$ cat config.mk
export PLATFORM = ihp-sg13g2
export DESIGN_NAME = change_dispenser
export DESIGN_NICKNAME = d
export VERILOG_FILES = /design/src/rtl/change_pkg.sv /design/src/rtl/pulse_timer.sv /design/src/rtl/change_dispenser.sv
export SDC_FILE = /design/constraint.sdc
export NUM_CORES = 1
export LEC_CHECK = 0
export ABC_CLOCK_PERIOD_IN_PS = 1430
export BUFFER_PORTS_ARGS = -buffer_cell sg13g2_buf_2
export CORE_ASPECT_RATIO = 1.25
export CORE_MARGIN = 20
export CORE_UTILIZATION = 45
export DETAILED_ROUTE_END_ITERATION = 16
export GPL_ROUTABILITY_DRIVEN = 0
export GPL_TIMING_DRIVEN = 0
export HOLD_SLACK_MARGIN = 0.06
export PLACE_DENSITY = 0.7
export SLEW_MARGIN = 5
export SYNTH_ARGS = -nofsm -noshare
export SYNTH_HDL_FRONTEND = slang
export SYNTH_SLANG_ARGS = --single-unit
$ cat constraint.sdc
create_clock -name clk -period 1.43 [get_ports clk]
set_input_delay 0.286 -clock clk [delete_from_list [all_inputs] [get_ports clk]]
set_output_delay 0.286 -clock clk [all_outputs]
set_load 0.005 [all_outputs]
$ cat src/rtl/change_pkg.sv
// ============================================================================
// Module      : change_pkg
// Description : Shared types and constants for the change dispenser.
//               - state_t    : dispenser FSM states
//               - DEN_*      : coin denominations
//               - coin_sel_t : one-hot coin select (bit 4 = 100 ... bit 0 = 1)
//               - pick_coin  : largest denomination not exceeding an amount
//               - coin_value : face value of a one-hot coin select
// Revision    : 1.0  initial release
// ============================================================================
`default_nettype none

package change_pkg;

   typedef enum logic [2:0] {
      IDLE   = 3'd0,
      SELECT = 3'd1,
      PULSE  = 3'd2,
      GAP    = 3'd3,
      DONE   = 3'd4
   } state_t;

   localparam int unsigned DEN_100 = 100;
   localparam int unsigned DEN_50  = 50;
   localparam int unsigned DEN_10  = 10;
   localparam int unsigned DEN_5   = 5;
   localparam int unsigned DEN_1   = 1;

   // Bit positions match the output lines {co100,co50,co10,co5,co1}.
   typedef enum logic [4:0] {
      COIN_NONE = 5'b00000,
      COIN_1    = 5'b00001,
      COIN_5    = 5'b00010,
      COIN_10   = 5'b00100,
      COIN_50   = 5'b01000,
      COIN_100  = 5'b10000
   } coin_sel_t;

   // Greedy choice; optimal for this coin set.
   function automatic coin_sel_t pick_coin(input logic [31:0] rem);
      if (rem >= DEN_100)     return COIN_100;
      else if (rem >= DEN_50) return COIN_50;
      else if (rem >= DEN_10) return COIN_10;
      else if (rem >= DEN_5)  return COIN_5;
      else if (rem >= DEN_1)  return COIN_1;
      else                    return COIN_NONE;
   endfunction

   function automatic int unsigned coin_value(input coin_sel_t sel);
      case (sel)
         COIN_100: return DEN_100;
         COIN_50:  return DEN_50;
         COIN_10:  return DEN_10;
         COIN_5:   return DEN_5;
         COIN_1:   return DEN_1;
         default:  return 0;
      endcase
   endfunction

endpackage

`default_nettype wire

$ cat src/rtl/pulse_timer.sv
// ============================================================================
// Module      : pulse_timer
// Description : Loadable down-counter timing the PULSE and GAP phases.
//               Loading value N-1 gives an N-cycle phase: expire is high on
//               the last cycle of the phase (counter at zero).
// Ports       : clk      - rising-edge clock
//               rst      - asynchronous active-high reset
//               load     - load load_val into the counter
//               load_val - phase length minus one
//               expire   - counter is zero (last cycle of the phase)
// Revision    : 1.0  initial release
// ============================================================================
`default_nettype none

module pulse_timer #(
   parameter int CNT_W = 4
) (
   input  logic             clk,
   input  logic             rst,
   input  logic             load,
   input  logic [CNT_W-1:0] load_val,
   output logic             expire
);

   logic [CNT_W-1:0] r_cnt;

   always_ff @(posedge clk or posedge rst) begin
      if (rst) begin
         r_cnt <= '0;
      end else if (load) begin
         r_cnt <= load_val;
      end else if (r_cnt != '0) begin
         r_cnt <= r_cnt - CNT_W'(1);
      end
   end

   assign expire = (r_cnt == '0);

endmodule

`default_nettype wire

$ cat src/rtl/change_dispenser.sv
// ============================================================================
// Module      : change_dispenser
// Description : Emits coin-eject pulses for a change amount, largest
//               denomination first (100/50/10/5/1). Each coin occupies one
//               SELECT cycle, PULSE_W high cycles and GAP_W low cycles.
// Ports       : clk, rst       - clock, asynchronous active-high reset
//               start, amount  - request and amount, sampled in IDLE only
//               busy           - transaction in progress (SELECT/PULSE/GAP)
//               done           - one-cycle completion pulse
//               remaining      - amount still to be dispensed
//               co100..co1     - registered coin-eject pulses, one-hot
//               n100..n1       - per-denomination coin counts (optional)
// Config      : CHANGE_TALLY_EN - when defined, adds the n100..n1 tally
//               outputs, cleared on accepted start, bumped on the last
//               PULSE cycle of each coin.
// Revision    : 1.0  initial release
// ============================================================================
`default_nettype none

module change_dispenser
   import change_pkg::*;
#(
   parameter int AMT_W   = 8,
   parameter int PULSE_W = 4,
   parameter int GAP_W   = 4
) (
   input  logic             clk,
   input  logic             rst,
   input  logic             start,
   input  logic [AMT_W-1:0] amount,
   output logic             busy,
   output logic             done,
   output logic [AMT_W-1:0] remaining,
   output logic             co100,
   output logic             co50,
   output logic             co10,
   output logic             co5,
   output logic             co1
`ifdef CHANGE_TALLY_EN
   ,
   output logic [3:0]       n100,
   output logic [3:0]       n50,
   output logic [3:0]       n10,
   output logic [3:0]       n5,
   output logic [3:0]       n1
`endif
);

   // Timer only has to hold the longer phase length minus one.
   localparam int c_TMR_MAX = (PULSE_W > GAP_W) ? PULSE_W : GAP_W;
   localparam int c_TMR_W   = (c_TMR_MAX > 1) ? $clog2(c_TMR_MAX) : 1;
   localparam logic [c_TMR_W-1:0] c_PULSE_LD = c_TMR_W'(PULSE_W - 1);
   localparam logic [c_TMR_W-1:0] c_GAP_LD   = c_TMR_W'(GAP_W - 1);

   state_t             r_state;
   coin_sel_t          r_sel;
   logic [4:0]         r_co;
   coin_sel_t          w_pick;
   logic [AMT_W-1:0]   w_dec;
   logic               w_tmr_load;
   logic [c_TMR_W-1:0] w_tmr_val;
   logic               w_tmr_expire;

   assign w_pick = pick_coin(32'(remaining));
   assign w_dec  = AMT_W'(coin_value(r_sel));

   assign co100 = r_co[4];
   assign co50  = r_co[3];
   assign co10  = r_co[2];
   assign co5   = r_co[1];
   assign co1   = r_co[0];

   // The timer is loaded on entry to each timed phase: from SELECT for the
   // pulse, and on the last pulse cycle for the gap.
   always_comb begin
      w_tmr_load = 1'b0;
      w_tmr_val  = c_PULSE_LD;
      case (r_state)
         SELECT: begin
            if (remaining != '0) begin
               w_tmr_load = 1'b1;
               w_tmr_val  = c_PULSE_LD;
            end
         end
         PULSE: begin
            if (w_tmr_expire) begin
               w_tmr_load = 1'b1;
               w_tmr_val  = c_GAP_LD;
            end
         end
         default: begin
            w_tmr_load = 1'b0;
         end
      endcase
   end

   pulse_timer #(
      .CNT_W (c_TMR_W)
   ) u_timer (
      .clk      (clk),
      .rst      (rst),
      .load     (w_tmr_load),
      .load_val (w_tmr_val),
      .expire   (w_tmr_expire)
   );

`ifdef CHANGE_TALLY_EN
   logic [3:0] r_n100, r_n50, r_n10, r_n5, r_n1;
   assign n100 = r_n100;
   assign n50  = r_n50;
   assign n10  = r_n10;
   assign n5   = r_n5;
   assign n1   = r_n1;
`endif

   always_ff @(posedge clk or posedge rst) begin
      if (rst) begin
         r_state   <= IDLE;
         r_sel     <= COIN_NONE;
         r_co      <= 5'b00000;
         busy      <= 1'b0;
         done      <= 1'b0;
         remaining <= '0;
`ifdef CHANGE_TALLY_EN
         r_n100    <= 4'd0;
         r_n50     <= 4'd0;
         r_n10     <= 4'd0;
         r_n5      <= 4'd0;
         r_n1      <= 4'd0;
`endif
      end else begin
         done <= 1'b0;
         case (r_state)
            IDLE: begin
               if (start) begin
                  remaining <= amount;
                  busy      <= 1'b1;
                  r_state   <= SELECT;
`ifdef CHANGE_TALLY_EN
                  r_n100    <= 4'd0;
                  r_n50     <= 4'd0;
                  r_n10     <= 4'd0;
                  r_n5      <= 4'd0;
                  r_n1      <= 4'd0;
`endif
               end
            end
            SELECT: begin
               if (remaining == '0) begin
                  busy    <= 1'b0;
                  done    <= 1'b1;
                  r_state <= DONE;
               end else begin
                  r_sel   <= w_pick;
                  r_co    <= w_pick;
                  r_state <= PULSE;
               end
            end
            PULSE: begin
               if (w_tmr_expire) begin
                  // w_dec never exceeds remaining: the coin was picked from it.
                  remaining <= remaining - w_dec;
                  r_co      <= 5'b00000;
                  r_state   <= GAP;
`ifdef CHANGE_TALLY_EN
                  case (r_sel)
                     COIN_100: r_n100 <= r_n100 + 4'd1;
                     COIN_50:  r_n50  <= r_n50  + 4'd1;
                     COIN_10:  r_n10  <= r_n10  + 4'd1;
                     COIN_5:   r_n5   <= r_n5   + 4'd1;
                     COIN_1:   r_n1   <= r_n1   + 4'd1;
                     default:  r_n1   <= r_n1;
                  endcase
`endif
               end
            end
            GAP: begin
               if (w_tmr_expire) begin
                  r_state <= SELECT;
               end
            end
            DONE: begin
               r_state <= IDLE;
            end
            default: begin
               r_co    <= 5'b00000;
               busy    <= 1'b0;
               r_state <= IDLE;
            end
         endcase
      end
   end

endmodule

`default_nettype wire

==> results.sh, run 1 <==
export IMPL_cts_buffer_depth=2
export IMPL_wire_per_inst_um=24.70
export IMPL_fin_ws_ns=0.04790
export IMPL_clk_latency_ns=0.20
export IMPL_first_global_vias=1603
export IMPL_avgViaCountPerCell=6.390
export IMPL_cts_buffers=5
export IMPL_r2r_end="remaining[5]$_DFFE_PP0P_"
export IMPL_critPathLaunchType="flip-flop"
export IMPL_initial_core_util_pct=47.22
export IMPL_coreArea_um2=6260
export IMPL_pre_cts_ws_ns=-0.2230
export IMPL_drc=0
export IMPL_hp_start="r_co[2]$_DFFE_PP0P_"
export IMPL_drt_iter0_drc=75
export IMPL_status="completed"
export IMPL_firstDrtPassIters=4
export IMPL_synth_top_area_cell="dfrbpq_1"
export IMPL_fin_nets=261
export IMPL_avgSynthCellArea_um2=14.28
export IMPL_area_growth_pct=15.53
export IMPL_rr_worst_depth=8
export IMPL_hpwlAfterDp_mm=4.900
export IMPL_ys_seq_area_share_pct=41.44
export IMPL_diodes=0
export IMPL_synth_seq_cells=25
export IMPL_antenna_found_initial=0
export IMPL_grt_overflow_total=0
export IMPL_routed_wl_mm=6.200
export IMPL_h_tree_depth=2
export IMPL_io_pins=26
export IMPL_setup_viol=0
export IMPL_yosys_area_top_type_share_pct=41.44
export IMPL_hold_path_class="flip-flop to flip-flop"
export IMPL_synth_cells=207
export IMPL_fin_worst_skew_ns=0.008397
export IMPL_ir_worst_vdd_v=0.004573
export IMPL_nWellTaps=0
export IMPL_crit_fanout=5
export IMPL_reg2reg_slack_ns=0.05
export IMPL_num_rows=23
export IMPL_use_metal2_pct=16.74
export IMPL_max_freq_ghz=0.7235
export IMPL_grt_max_degree=9
export IMPL_die_x_um=112.5
export IMPL_ys_types=32
export IMPL_post_route_min_period_ns=1.382
export IMPL_tightest_slew_ns=0.3316
export IMPL_grt_pass1_wl_mm=9.856
export IMPL_drv_cap=0
export IMPL_fin_crit_sh_pct=96.65
export IMPL_mostFrequentLayoutCells="29 x buf_2, 26 x o21ai_1, 22 x nand2_1"
export IMPL_hold_violations=0
export IMPL_io_buffers=25
export IMPL_synth_warnings=1
export IMPL_drv_fanout=0
export IMPL_slew_headroom_pct=86.78
export IMPL_min_to="r_co[2]$_DFFE_PP0P_"
export IMPL_r2r_start="r_sel[0]$_DFFE_PP0P_"
export IMPL_ys_flop_type="dfrbpq_1"
export IMPL_arrival_ns=1.46
export IMPL_fill_cells=386
export IMPL_powerDensity_nw_per_um2=976.2
export IMPL_drive_above_1_share_pct=22.31
export IMPL_final_common_cell="buf_2"
export IMPL_track_usage_pct=5.973
export IMPL_rsz0062_at_grt="yes"
export IMPL_synthTopCellsByArea="dfrbpq_1 41%, o21ai_1 8.0%, nand2_1 5.4%"
export IMPL_cts_tree="done"
export IMPL_synth_fp_nets=218
export IMPL_netlist_area_um2=2956
export IMPL_hold_path_depth=2
export IMPL_whs_ns=0.2892
export IMPL_busiest_layer="Metal2"
export IMPL_grt_use_metal3_pct=8.019
export IMPL_clk_pin_slew_ns=0.05
export IMPL_worst_setup_path_type="flip-flop to flip-flop"
export IMPL_cts_hold_buf=0
export IMPL_critPathCaptureType="flip-flop"
export IMPL_vias=1604
export IMPL_cts_root_buf="buf_4"
export IMPL_route_antenna_remaining_nets=0
export IMPL_maxSlewViolCount=0
export IMPL_grt_util_metal4_pct=0.1604
export IMPL_fp_dieH_um=130.6
export IMPL_cts_sinks=25
export IMPL_p_leak_nw=189.7
export IMPL_die_area_um2=14690
export IMPL_critPathRequiredTime_ns=1.51
[layer usage]
layer / wire length [µm] / share of wire [%] / vias up
Metal3: 2337 / 38 / 40
Metal2: 3603 / 58 / 728
Metal4: 259 / 4.2 / 0
Metal5: 0 / 0 / -
Metal1: - / - / 836
[timing repair]
item	in CTS	in global routing
endpoints found under the setup margin	7	11
resized for setup	7	10
setup buffers	0	1
[registers in the layout, summed over array words and instances (netlist names)]
name / flops
u_timer.r_cnt: 2
busy: 1
remaining: 8
done: 1
r_state: 3
r_co: 5
r_sel: 5
[power breakdown]
part	internal (W)	switching [W]
sequential	0.00130	0.000202
combinational	0.000663	0.000871
clock	0.000136	0.000157
total	0.00210	0.00123
[worst max path at each step]
stage,slack [ns],to,from,cells past startpoint
after floorplan,0.14,remaining[5]$_DFFE_PP0P_,r_sel[1]$_DFFE_PP0P_,8
after global placement,0.01,remaining[5]$_DFFE_PP0P_,r_sel[3]$_DFFE_PP0P_,8
after detailed placement,-0.22,remaining[3]$_DFFE_PP0P_,r_state[1]$_DFFE_PP0P_,11
after CTS,0.0005,remaining[5]$_DFFE_PP0P_,r_sel[4]$_DFFE_PP0P_,8
after global routing,-0.01,remaining[5]$_DFFE_PP0P_,r_sel[0]$_DFFE_PP0P_,8
final,0.05,remaining[5]$_DFFE_PP0P_,r_sel[0]$_DFFE_PP0P_,8
[cell type report]
type	count	area, µm²	area share, %
Multi-Input combinational cell	162	1609	47.13
Sequential cell	25	1234	36.13
Timing Repair Buffer	36	333.9	9.777
Buffer	7	78.02	2.285
Clock buffer	5	72.58	2.125
Inverter	13	70.76	2.072
Clock inverter	3	16.33	0.4782
[critical path: stages, from the launching register on]
cell and delay, ns:
dfrbpq_2 0.22, xnor2_1 0.11, or4_1 0.21, a21oi_2 0.13, a21o_1 0.14, buf_8 0.08, mux2_2 0.18, and4_1 0.11
nor3_2 0.08
[cells by family after synthesis]
logic type,count (synthesis),synth area share [%]
buffers and inverters,20,4.973
DFF,25,41.44
xor gates and xnor gates,5,2.456
AOI/OAI and AO/OA,64,22.09
and+or+nand+nor,91,27.69
muxes,2,1.351
[cell usage after synthesis, types with 2 or more instances]
| cell | instances |
|---|---|
| and4_1 | 3 |
| nor4_1 | 2 |
| or2_1 | 3 |
| a22oi_1 | 7 |
| xnor2_1 | 3 |
| inv_1 | 13 |
| and2_1 | 4 |
| nor2b_1 | 4 |
| a221oi_1 | 2 |
| nor3_2 | 4 |
| xor2_1 | 2 |
| mux2_2 | 2 |
| nor2_1 | 20 |
| nor3_1 | 8 |
| a21oi_1 | 16 |
| a21o_1 | 12 |
| nand2_1 | 22 |
| o21ai_1 | 26 |
| dfrbpq_1 | 25 |
| nand2b_1 | 5 |
| buf_1 | 4 |
| nand3_1 | 10 |
[per-stage QoR]
stage / utilization (%) / cells / power, W / area [µm²] / TNS, ns
final: 54.55 / 251 / 0.003333 / 3415 / 0
after floorplan: - / 207 / 0.002480 / 2956 / 0
after global placement: 50.84 / 232 / 0.002871 / 3182 / 0
after detailed placement: 52.00 / 242 / 0.002958 / 3255 / -0.8382
after CTS: 53.80 / 250 / 0.003287 / 3368 / 0
after global routing: 54.55 / 251 / 0.003560 / 3415 / -0.01378
(Power assumes the default switching activity.)
==> run 2, diff against run 1 <==
--- a/config.mk
+++ b/config.mk
@@ -11,3 +11,3 @@
 export CORE_MARGIN = 20
-export CORE_UTILIZATION = 45
+export CORE_UTILIZATION = 25
 export DETAILED_ROUTE_END_ITERATION = 16
@@ -16,3 +16,3 @@
 export HOLD_SLACK_MARGIN = 0.06
-export PLACE_DENSITY = 0.7
+export PLACE_DENSITY = 0.45
 export SLEW_MARGIN = 5
==> constraint.sdc (replaced) <==
create_clock -name clk -period 1.43 [get_ports clk]
set_input_delay 0.2145 -clock clk [delete_from_list [all_inputs] [get_ports clk]]
set_output_delay 0.2145 -clock clk [all_outputs]
set_load 0.005 [all_outputs]
==> run 2 against run 1 <==
Effect of this change:
- clock power is 2% higher
- via count is 0.56% lower
- flip-flop and latch count unchanged
- non-clock buffer count increased by 5
- setup slack gained 0.014 ns
- combinational power up 3%
- die area increased by 51%
- wire length up 12%
- critical path depth unchanged
- worst hold slack lost 0.027 ns
- global-route usage shrank 1.6 points
==> results.sh, run 2 (synthesis results as in run 1) <==
export IMPL_status="completed"
export IMPL_hpwlAfterDp_mm=5.561
export IMPL_coreArea_um2=11360
export IMPL_clk_pin_slew_ns=0.05
export IMPL_hold_path_depth=3
export IMPL_largest_register="remaining"
export IMPL_first_global_vias=1610
export IMPL_routed_wl_mm=6.925
export IMPL_arrival_ns=1.45
export IMPL_wl_metal3_mm=2.558
export IMPL_fill_cells=816
export IMPL_worst_setup_path_type="flip-flop to flip-flop"
export IMPL_vias=1595
export IMPL_nWellTaps=0
export IMPL_slew_headroom_pct=87.08
export IMPL_die_area_um2=22170
export IMPL_maxSlewViolCount=0
export IMPL_hold_violations=0
export IMPL_powerDensity_nw_per_um2=979.1
export IMPL_fp_dieH_um=161.6
export IMPL_antenna_found_initial=0
export IMPL_fin_nets=266
export IMPL_io_buffers=25
export IMPL_worstSetupEndpoint="remaining[6]$_DFFE_PP0P_"
export IMPL_hold_path_class="input pin to flip-flop"
export IMPL_largest_register_ffs=8
export IMPL_wire_per_inst_um=27.05
export IMPL_critPathCaptureType="flip-flop"
export IMPL_dr_wl_metal4_um=206
export IMPL_cts_root_buf="buf_4"
export IMPL_drv_fanout=0
export IMPL_avgViaCountPerCell=6.230
export IMPL_post_route_min_period_ns=1.368
export IMPL_tightest_slew_ns=0.3238
export IMPL_initial_core_util_pct=26.01
export IMPL_r2r_start="r_sel[0]$_DFFE_PP0P_"
export IMPL_fin_crit_sh_pct=95.64
export IMPL_grt_pass1_wl_mm=10.81
export IMPL_grt_max_degree=9
export IMPL_worstSetupStartpoint="r_sel[0]$_DFFE_PP0P_"
export IMPL_firstDrtPassIters=4
export IMPL_whs_ns=0.2626
export IMPL_mostFrequentLayoutCells="29 x buf_2, 26 x o21ai_1, 22 x nand2_1"
export IMPL_rsz0062_at_grt="yes"
export IMPL_diodes=0
export IMPL_wl_metal2_mm=4.159
export IMPL_io_pins=26
export IMPL_cts_buffer_depth=2
export IMPL_drive_above_1_share_pct=22.27
export IMPL_setup_viol=0
export IMPL_critPathLaunchType="flip-flop"
export IMPL_cts_buffers=5
export IMPL_num_rows=31
export IMPL_final_common_cell="buf_2"
export IMPL_tns_ns=0
export IMPL_drc=0
export IMPL_rr_worst_depth=8
export IMPL_drv_cap=0
export IMPL_die_x_um=137.3
export IMPL_reg2reg_slack_ns=0.06
export IMPL_grt_overflow_total=0
export IMPL_crit_fanout=5
export IMPL_fin_worst_skew_ns=0.008423
export IMPL_track_usage_pct=4.388
export IMPL_cts_tree="done"
export IMPL_h_tree_depth=2
export IMPL_p_leak_nw=499.8
export IMPL_drt_iter0_drc=91
export IMPL_clk_latency_ns=0.20
export IMPL_critPathRequiredTime_ns=1.51
export IMPL_cts_sinks=25
export IMPL_route_antenna_remaining_nets=0
export IMPL_area_growth_pct=17.00
export IMPL_top_regs="remaining: 8 flops, r_co: 5 flops, r_sel: 5 flops"
export IMPL_r2r_end="remaining[6]$_DFFE_PP0P_"
export IMPL_ir_worst_vdd_v=0.005167
export IMPL_power_w=0.003386
export IMPL_max_freq_ghz=0.7312
==> run 2: changes by cell type in the layout (fill, tap and decap cells not counted) <==
cell	delta
buf_1	+4
buf_4	+1
==> run 2: worst max-delay path: stages, from the launching register on <==
cell and delay (ns):
dfrbpq_2 0.23, xnor2_1 0.12, or4_1 0.22, a21oi_2 0.10, a21o_1 0.15, buf_8 0.09, mux2_2 0.18, and4_1 0.10
nor3_2 0.06
==> run 2: what timing repair did <==
action	CTS	global route
gates resized for setup	11	7
hold buffers	0	0
pin swaps	1	7
setup buffers	1	5
cloned	0	0
endpoints found under the setup margin	11	15
==> run 2: layer usage <==
metal   global-route usage, %  vias to the layer above  share of wire [%]
Metal5                      0                        -                  0
Metal4                 0.2345                        0                3.0
Metal3                  5.825                       32                 37
Metal2                  12.45                      720                 60
Metal1                      -                      843                  -
==> run 2: cell type report <==
cell class                      count  area (µm²)  area share [%]
Buffer                              7       92.53           2.676
Inverter                           13       70.76           2.046
Clock inverter                      3       16.33          0.4722
Timing Repair Buffer               41       362.9           10.49
Sequential cell                    25        1234           35.68
Multi-Input combinational cell    162        1609           46.54
Clock buffer                        5       72.58           2.099
==> run 2: worst min path at each step <==
stage,start,end,slack (ns)
after floorplan,r_co[0]$_DFFE_PP0P_,r_co[0]$_DFFE_PP0P_,0.27
after detailed placement,r_co[0]$_DFFE_PP0P_,r_co[0]$_DFFE_PP0P_,0.28
after global routing,amount[0],remaining[0]$_DFFE_PP0P_,0.27
after global placement,r_co[2]$_DFFE_PP0P_,r_co[2]$_DFFE_PP0P_,0.28
after CTS,amount[2],remaining[2]$_DFFE_PP0P_,0.25
final,amount[2],remaining[2]$_DFFE_PP0P_,0.26
==> run 2: metrics by stage <==
stage / utilization [%] / setup WS (ns) / instance area (µm²) / std cells
after floorplan: - / 0.1405 / 2956 / 207
after global placement: 28.01 / -0.03303 / 3182 / 232
after detailed placement: 28.65 / -0.2563 / 3255 / 242
after CTS: 29.73 / 0.004751 / 3378 / 251
after global routing: 30.44 / -0.03197 / 3458 / 256
final: 30.44 / 0.06239 / 3458 / 256
==> run 2: power by group <==
group          switching [W]  total, W  internal [W]
Sequential          0.000206   0.00151       0.00130
Combinational       0.000890   0.00158      0.000687
Clock               0.000162  0.000299      0.000136
==> run 3, diff against run 2 <==
Settings changed: ABC_AREA from default to 1.
==> run 3 against run 2 <==
Effect of this change:
- cell count is 3.1% lower
- sequential power hardly changed
- register-to-register slack hardly changed
- synthesized cell count is 3.9% lower
- highest routed layer unchanged
==> results.sh, run 3 <==
export IMPL_antenna_found_initial=0
export IMPL_clk_pin_slew_ns=0.05
export IMPL_synth_mux_area_share_pct=0
export IMPL_coreArea_um2=10510
export IMPL_largest_register_ffs=8
export IMPL_wl_metal3_mm=2.658
export IMPL_routed_wl_mm=5.778
export IMPL_synth_fp_nets=210
export IMPL_io_pins=26
export IMPL_h_tree_depth=2
export IMPL_synth_commonest_cells="37 x inv_1, 28 x nand2_1, 25 x dfrbpq_1, 25 x o21ai_1, 20 x nor2_1"
export IMPL_fp_dieH_um=156.1
export IMPL_pre_cts_ws_ns=-0.1661
export IMPL_hpwlAfterDp_mm=4.574
export IMPL_reg2reg_slack_ns=0.06
export IMPL_cts_hold_buf=0
export IMPL_top_regs="remaining: 8 flops, r_co: 5 flops, r_sel: 5 flops"
export IMPL_track_usage_pct=3.928
export IMPL_diodes=0
export IMPL_synthXorXnorAreaFrac_pct=4.307
export IMPL_critPathCaptureType="flip-flop"
export IMPL_arrival_ns=1.46
export IMPL_tns_ns=0
export IMPL_die_area_um2=20740
export IMPL_avgSynthCellArea_um2=13.55
export IMPL_grt_max_degree=9
export IMPL_synth_compound_area_share_pct=15.34
export IMPL_max_freq_ghz=0.7320
export IMPL_rr_worst_depth=12
export IMPL_grt_pass1_wl_mm=8.848
export IMPL_wl_metal2_mm=3.035
export IMPL_setup_viol=0
export IMPL_rsz0062_at_grt="yes"
export IMPL_hold_path_class="input pin to flip-flop"
export IMPL_slew_headroom_pct=87.73
export IMPL_ys_seq_area_share_pct=45.43
export IMPL_synth_most_common_cell="inv_1"
export IMPL_dr_wl_metal4_um=85
export IMPL_synthTopCellsByArea="dfrbpq_1 45%, o21ai_1 8.4%, nand2_1 7.5%"
export IMPL_tightest_slew_ns=0.3077
export IMPL_mostFrequentLayoutCells="39 x inv_1, 26 x buf_2, 25 x nand2_1, 25 x o21ai_1, 20 x dfrbpq_1"
export IMPL_crit_family="simple AND/OR/NAND/NOR gates"
export IMPL_crit_fanout=4
export IMPL_num_rows=30
export IMPL_drc=0
export IMPL_worst_setup_path_type="flip-flop to flip-flop"
export IMPL_first_global_vias=1396
export IMPL_whs_ns=0.2205
export IMPL_critPathRequiredTime_ns=1.52
export IMPL_drv_fanout=0
export IMPL_hold_path_depth=3
export IMPL_drive_above_1_share_pct=23.39
export IMPL_ys_types=24
export IMPL_io_buffers=25
export IMPL_status="completed"
export IMPL_post_route_min_period_ns=1.366
export IMPL_vias=1376
export IMPL_route_antenna_remaining_nets=0
export IMPL_p_leak_nw=463.1
export IMPL_powerDensity_nw_per_um2=1078
export IMPL_largest_register="remaining"
export IMPL_crit_chain="nor3_2 -> buf_1 -> nand3_1 -> a21oi_2 -> o21ai_1 -> nand2_2 -> nand3_1 -> nand3_1 -> a21oi_1 -> nand3b_1 -> nand2b_2 -> nand2_2"
export IMPL_drt_iter0_drc=65
export IMPL_synth_seq_cells=25
export IMPL_fin_worst_skew_ns=0.006254
export IMPL_path_depth=12
export IMPL_final_common_cell="inv_1"
export IMPL_area_growth_pct=18.78
export IMPL_maxSlewViolCount=0
export IMPL_cts_sinks=25
export IMPL_initial_core_util_pct=25.66
export IMPL_fin_ws_ns=0.06385
export IMPL_synth_top_area_cell="dfrbpq_1"
export IMPL_fill_cells=750
export IMPL_nWellTaps=0
export IMPL_wire_per_inst_um=23.30
export IMPL_cts_buffer_depth=2
export IMPL_clk_latency_ns=0.20
export IMPL_critical_path_max_stage_delay_ns=0.22
export IMPL_ir_worst_vdd_v=0.004152
export IMPL_path_buf_inv=1
export IMPL_netlist_area_um2=2696
export IMPL_cts_tree="done"
export IMPL_grt_overflow_total=0
export IMPL_critPathLaunchType="flip-flop"
export IMPL_avgViaCountPerCell=5.548
export IMPL_firstDrtPassIters=4
export IMPL_synth_warnings=1
export IMPL_yosys_area_top_type_share_pct=45.43
export IMPL_drv_cap=0
export IMPL_die_x_um=132.9
export IMPL_hold_violations=0
export IMPL_cts_buffers=5
export IMPL_fin_nets=258
export IMPL_fin_crit_sh_pct=95.53
export IMPL_cts_root_buf="buf_4"
export IMPL_yosys_area_share_simple_pct=26.31
export IMPL_synth_comb_area_leader="simple AND/OR/NAND/NOR gates"
export IMPL_ys_flop_type="dfrbpq_1"
export IMPL_critPathSlowestCell="dfrbpq_2"
export IMPL_synth_cells=199
export IMPL_cp_common_cell="nand3_1"
==> run 3: power by group <==
part,switching [W],total (W),internal (W)
clock,0.000163,0.000299,0.000136
combinational,0.000933,0.00165,0.000713
sequential,0.000168,0.00151,0.00134
total,0.00126,0.00345,0.00219
==> run 3: final cells by class <==
| class | instances | area [µm²] | area share (%) |
|---|---|---|---|
| repair buffers | 41 | 350.2 | 10.93 |
| plain buffers | 2 | 32.66 | 1.020 |
| clock buffers | 5 | 72.58 | 2.266 |
| clock inverters | 3 | 16.33 | 0.5099 |
| flip-flops and latches | 25 | 1234 | 38.53 |
| multi-input cells | 135 | 1294 | 40.40 |
| inverters | 37 | 203.2 | 6.346 |
==> run 3: worst paths after layout <==
path	from	endpoint
min	amount[3]	remaining[3]$_DFFE_PP0P_
max in group asynchronous	rst	r_co[1]$_DFFE_PP0P_
max reg2reg	r_sel[3]$_DFFE_PP0P_	remaining[6]$_DFFE_PP0P_
min in group asynchronous	rst	remaining[7]$_DFFE_PP0P_
min reg2reg	r_co[1]$_DFFE_PP0P_	r_co[1]$_DFFE_PP0P_
max	r_sel[3]$_DFFE_PP0P_	remaining[6]$_DFFE_PP0P_
==> run 3: per-stage QoR <==
stage / instances / util, % / power, W / area, µm²
final: 248 / 30.48 / 0.003451 / 3202
after CTS: 242 / 29.65 / 0.003408 / 3115
after detailed placement: 230 / 28.24 / 0.003036 / 2967
after global routing: 248 / 30.48 / 0.003733 / 3202
after global placement: 224 / 27.82 / 0.003003 / 2923
after floorplan: 199 / - / 0.002580 / 2696
==> run 3: repair_timing <==
item,CTS,global route
endpoints found under the setup margin,8,14
setup buffers,4,6
cloned,0,0
gates resized for setup,9,10
pin swaps,4,8
==> run 3: kinds of logic after synthesis <==
logic type,Yosys count
buffers and inverters,39
xor gates and xnor gates,8
and+or+nand+nor,83
AOI/OAI and AO/OA,44
DFF,25
==> run 3: layer usage <==
| layer | GRT usage [%] | vias to the layer above | part of all wire [%] |
|---|---|---|---|
| Metal2 | 10.06 | 602 | 53 |
| Metal4 | 0 | 0 | 1.5 |
| Metal1 | - | 756 | - |
| Metal5 | 0 | - | 0 |
| Metal3 | 6.165 | 18 | 46 |
==> run 3: worst min-delay path, stage by stage <==
cell and delay [ns]:
buf_2 0.06, a21oi_1 0.06, a22oi_1 0.05
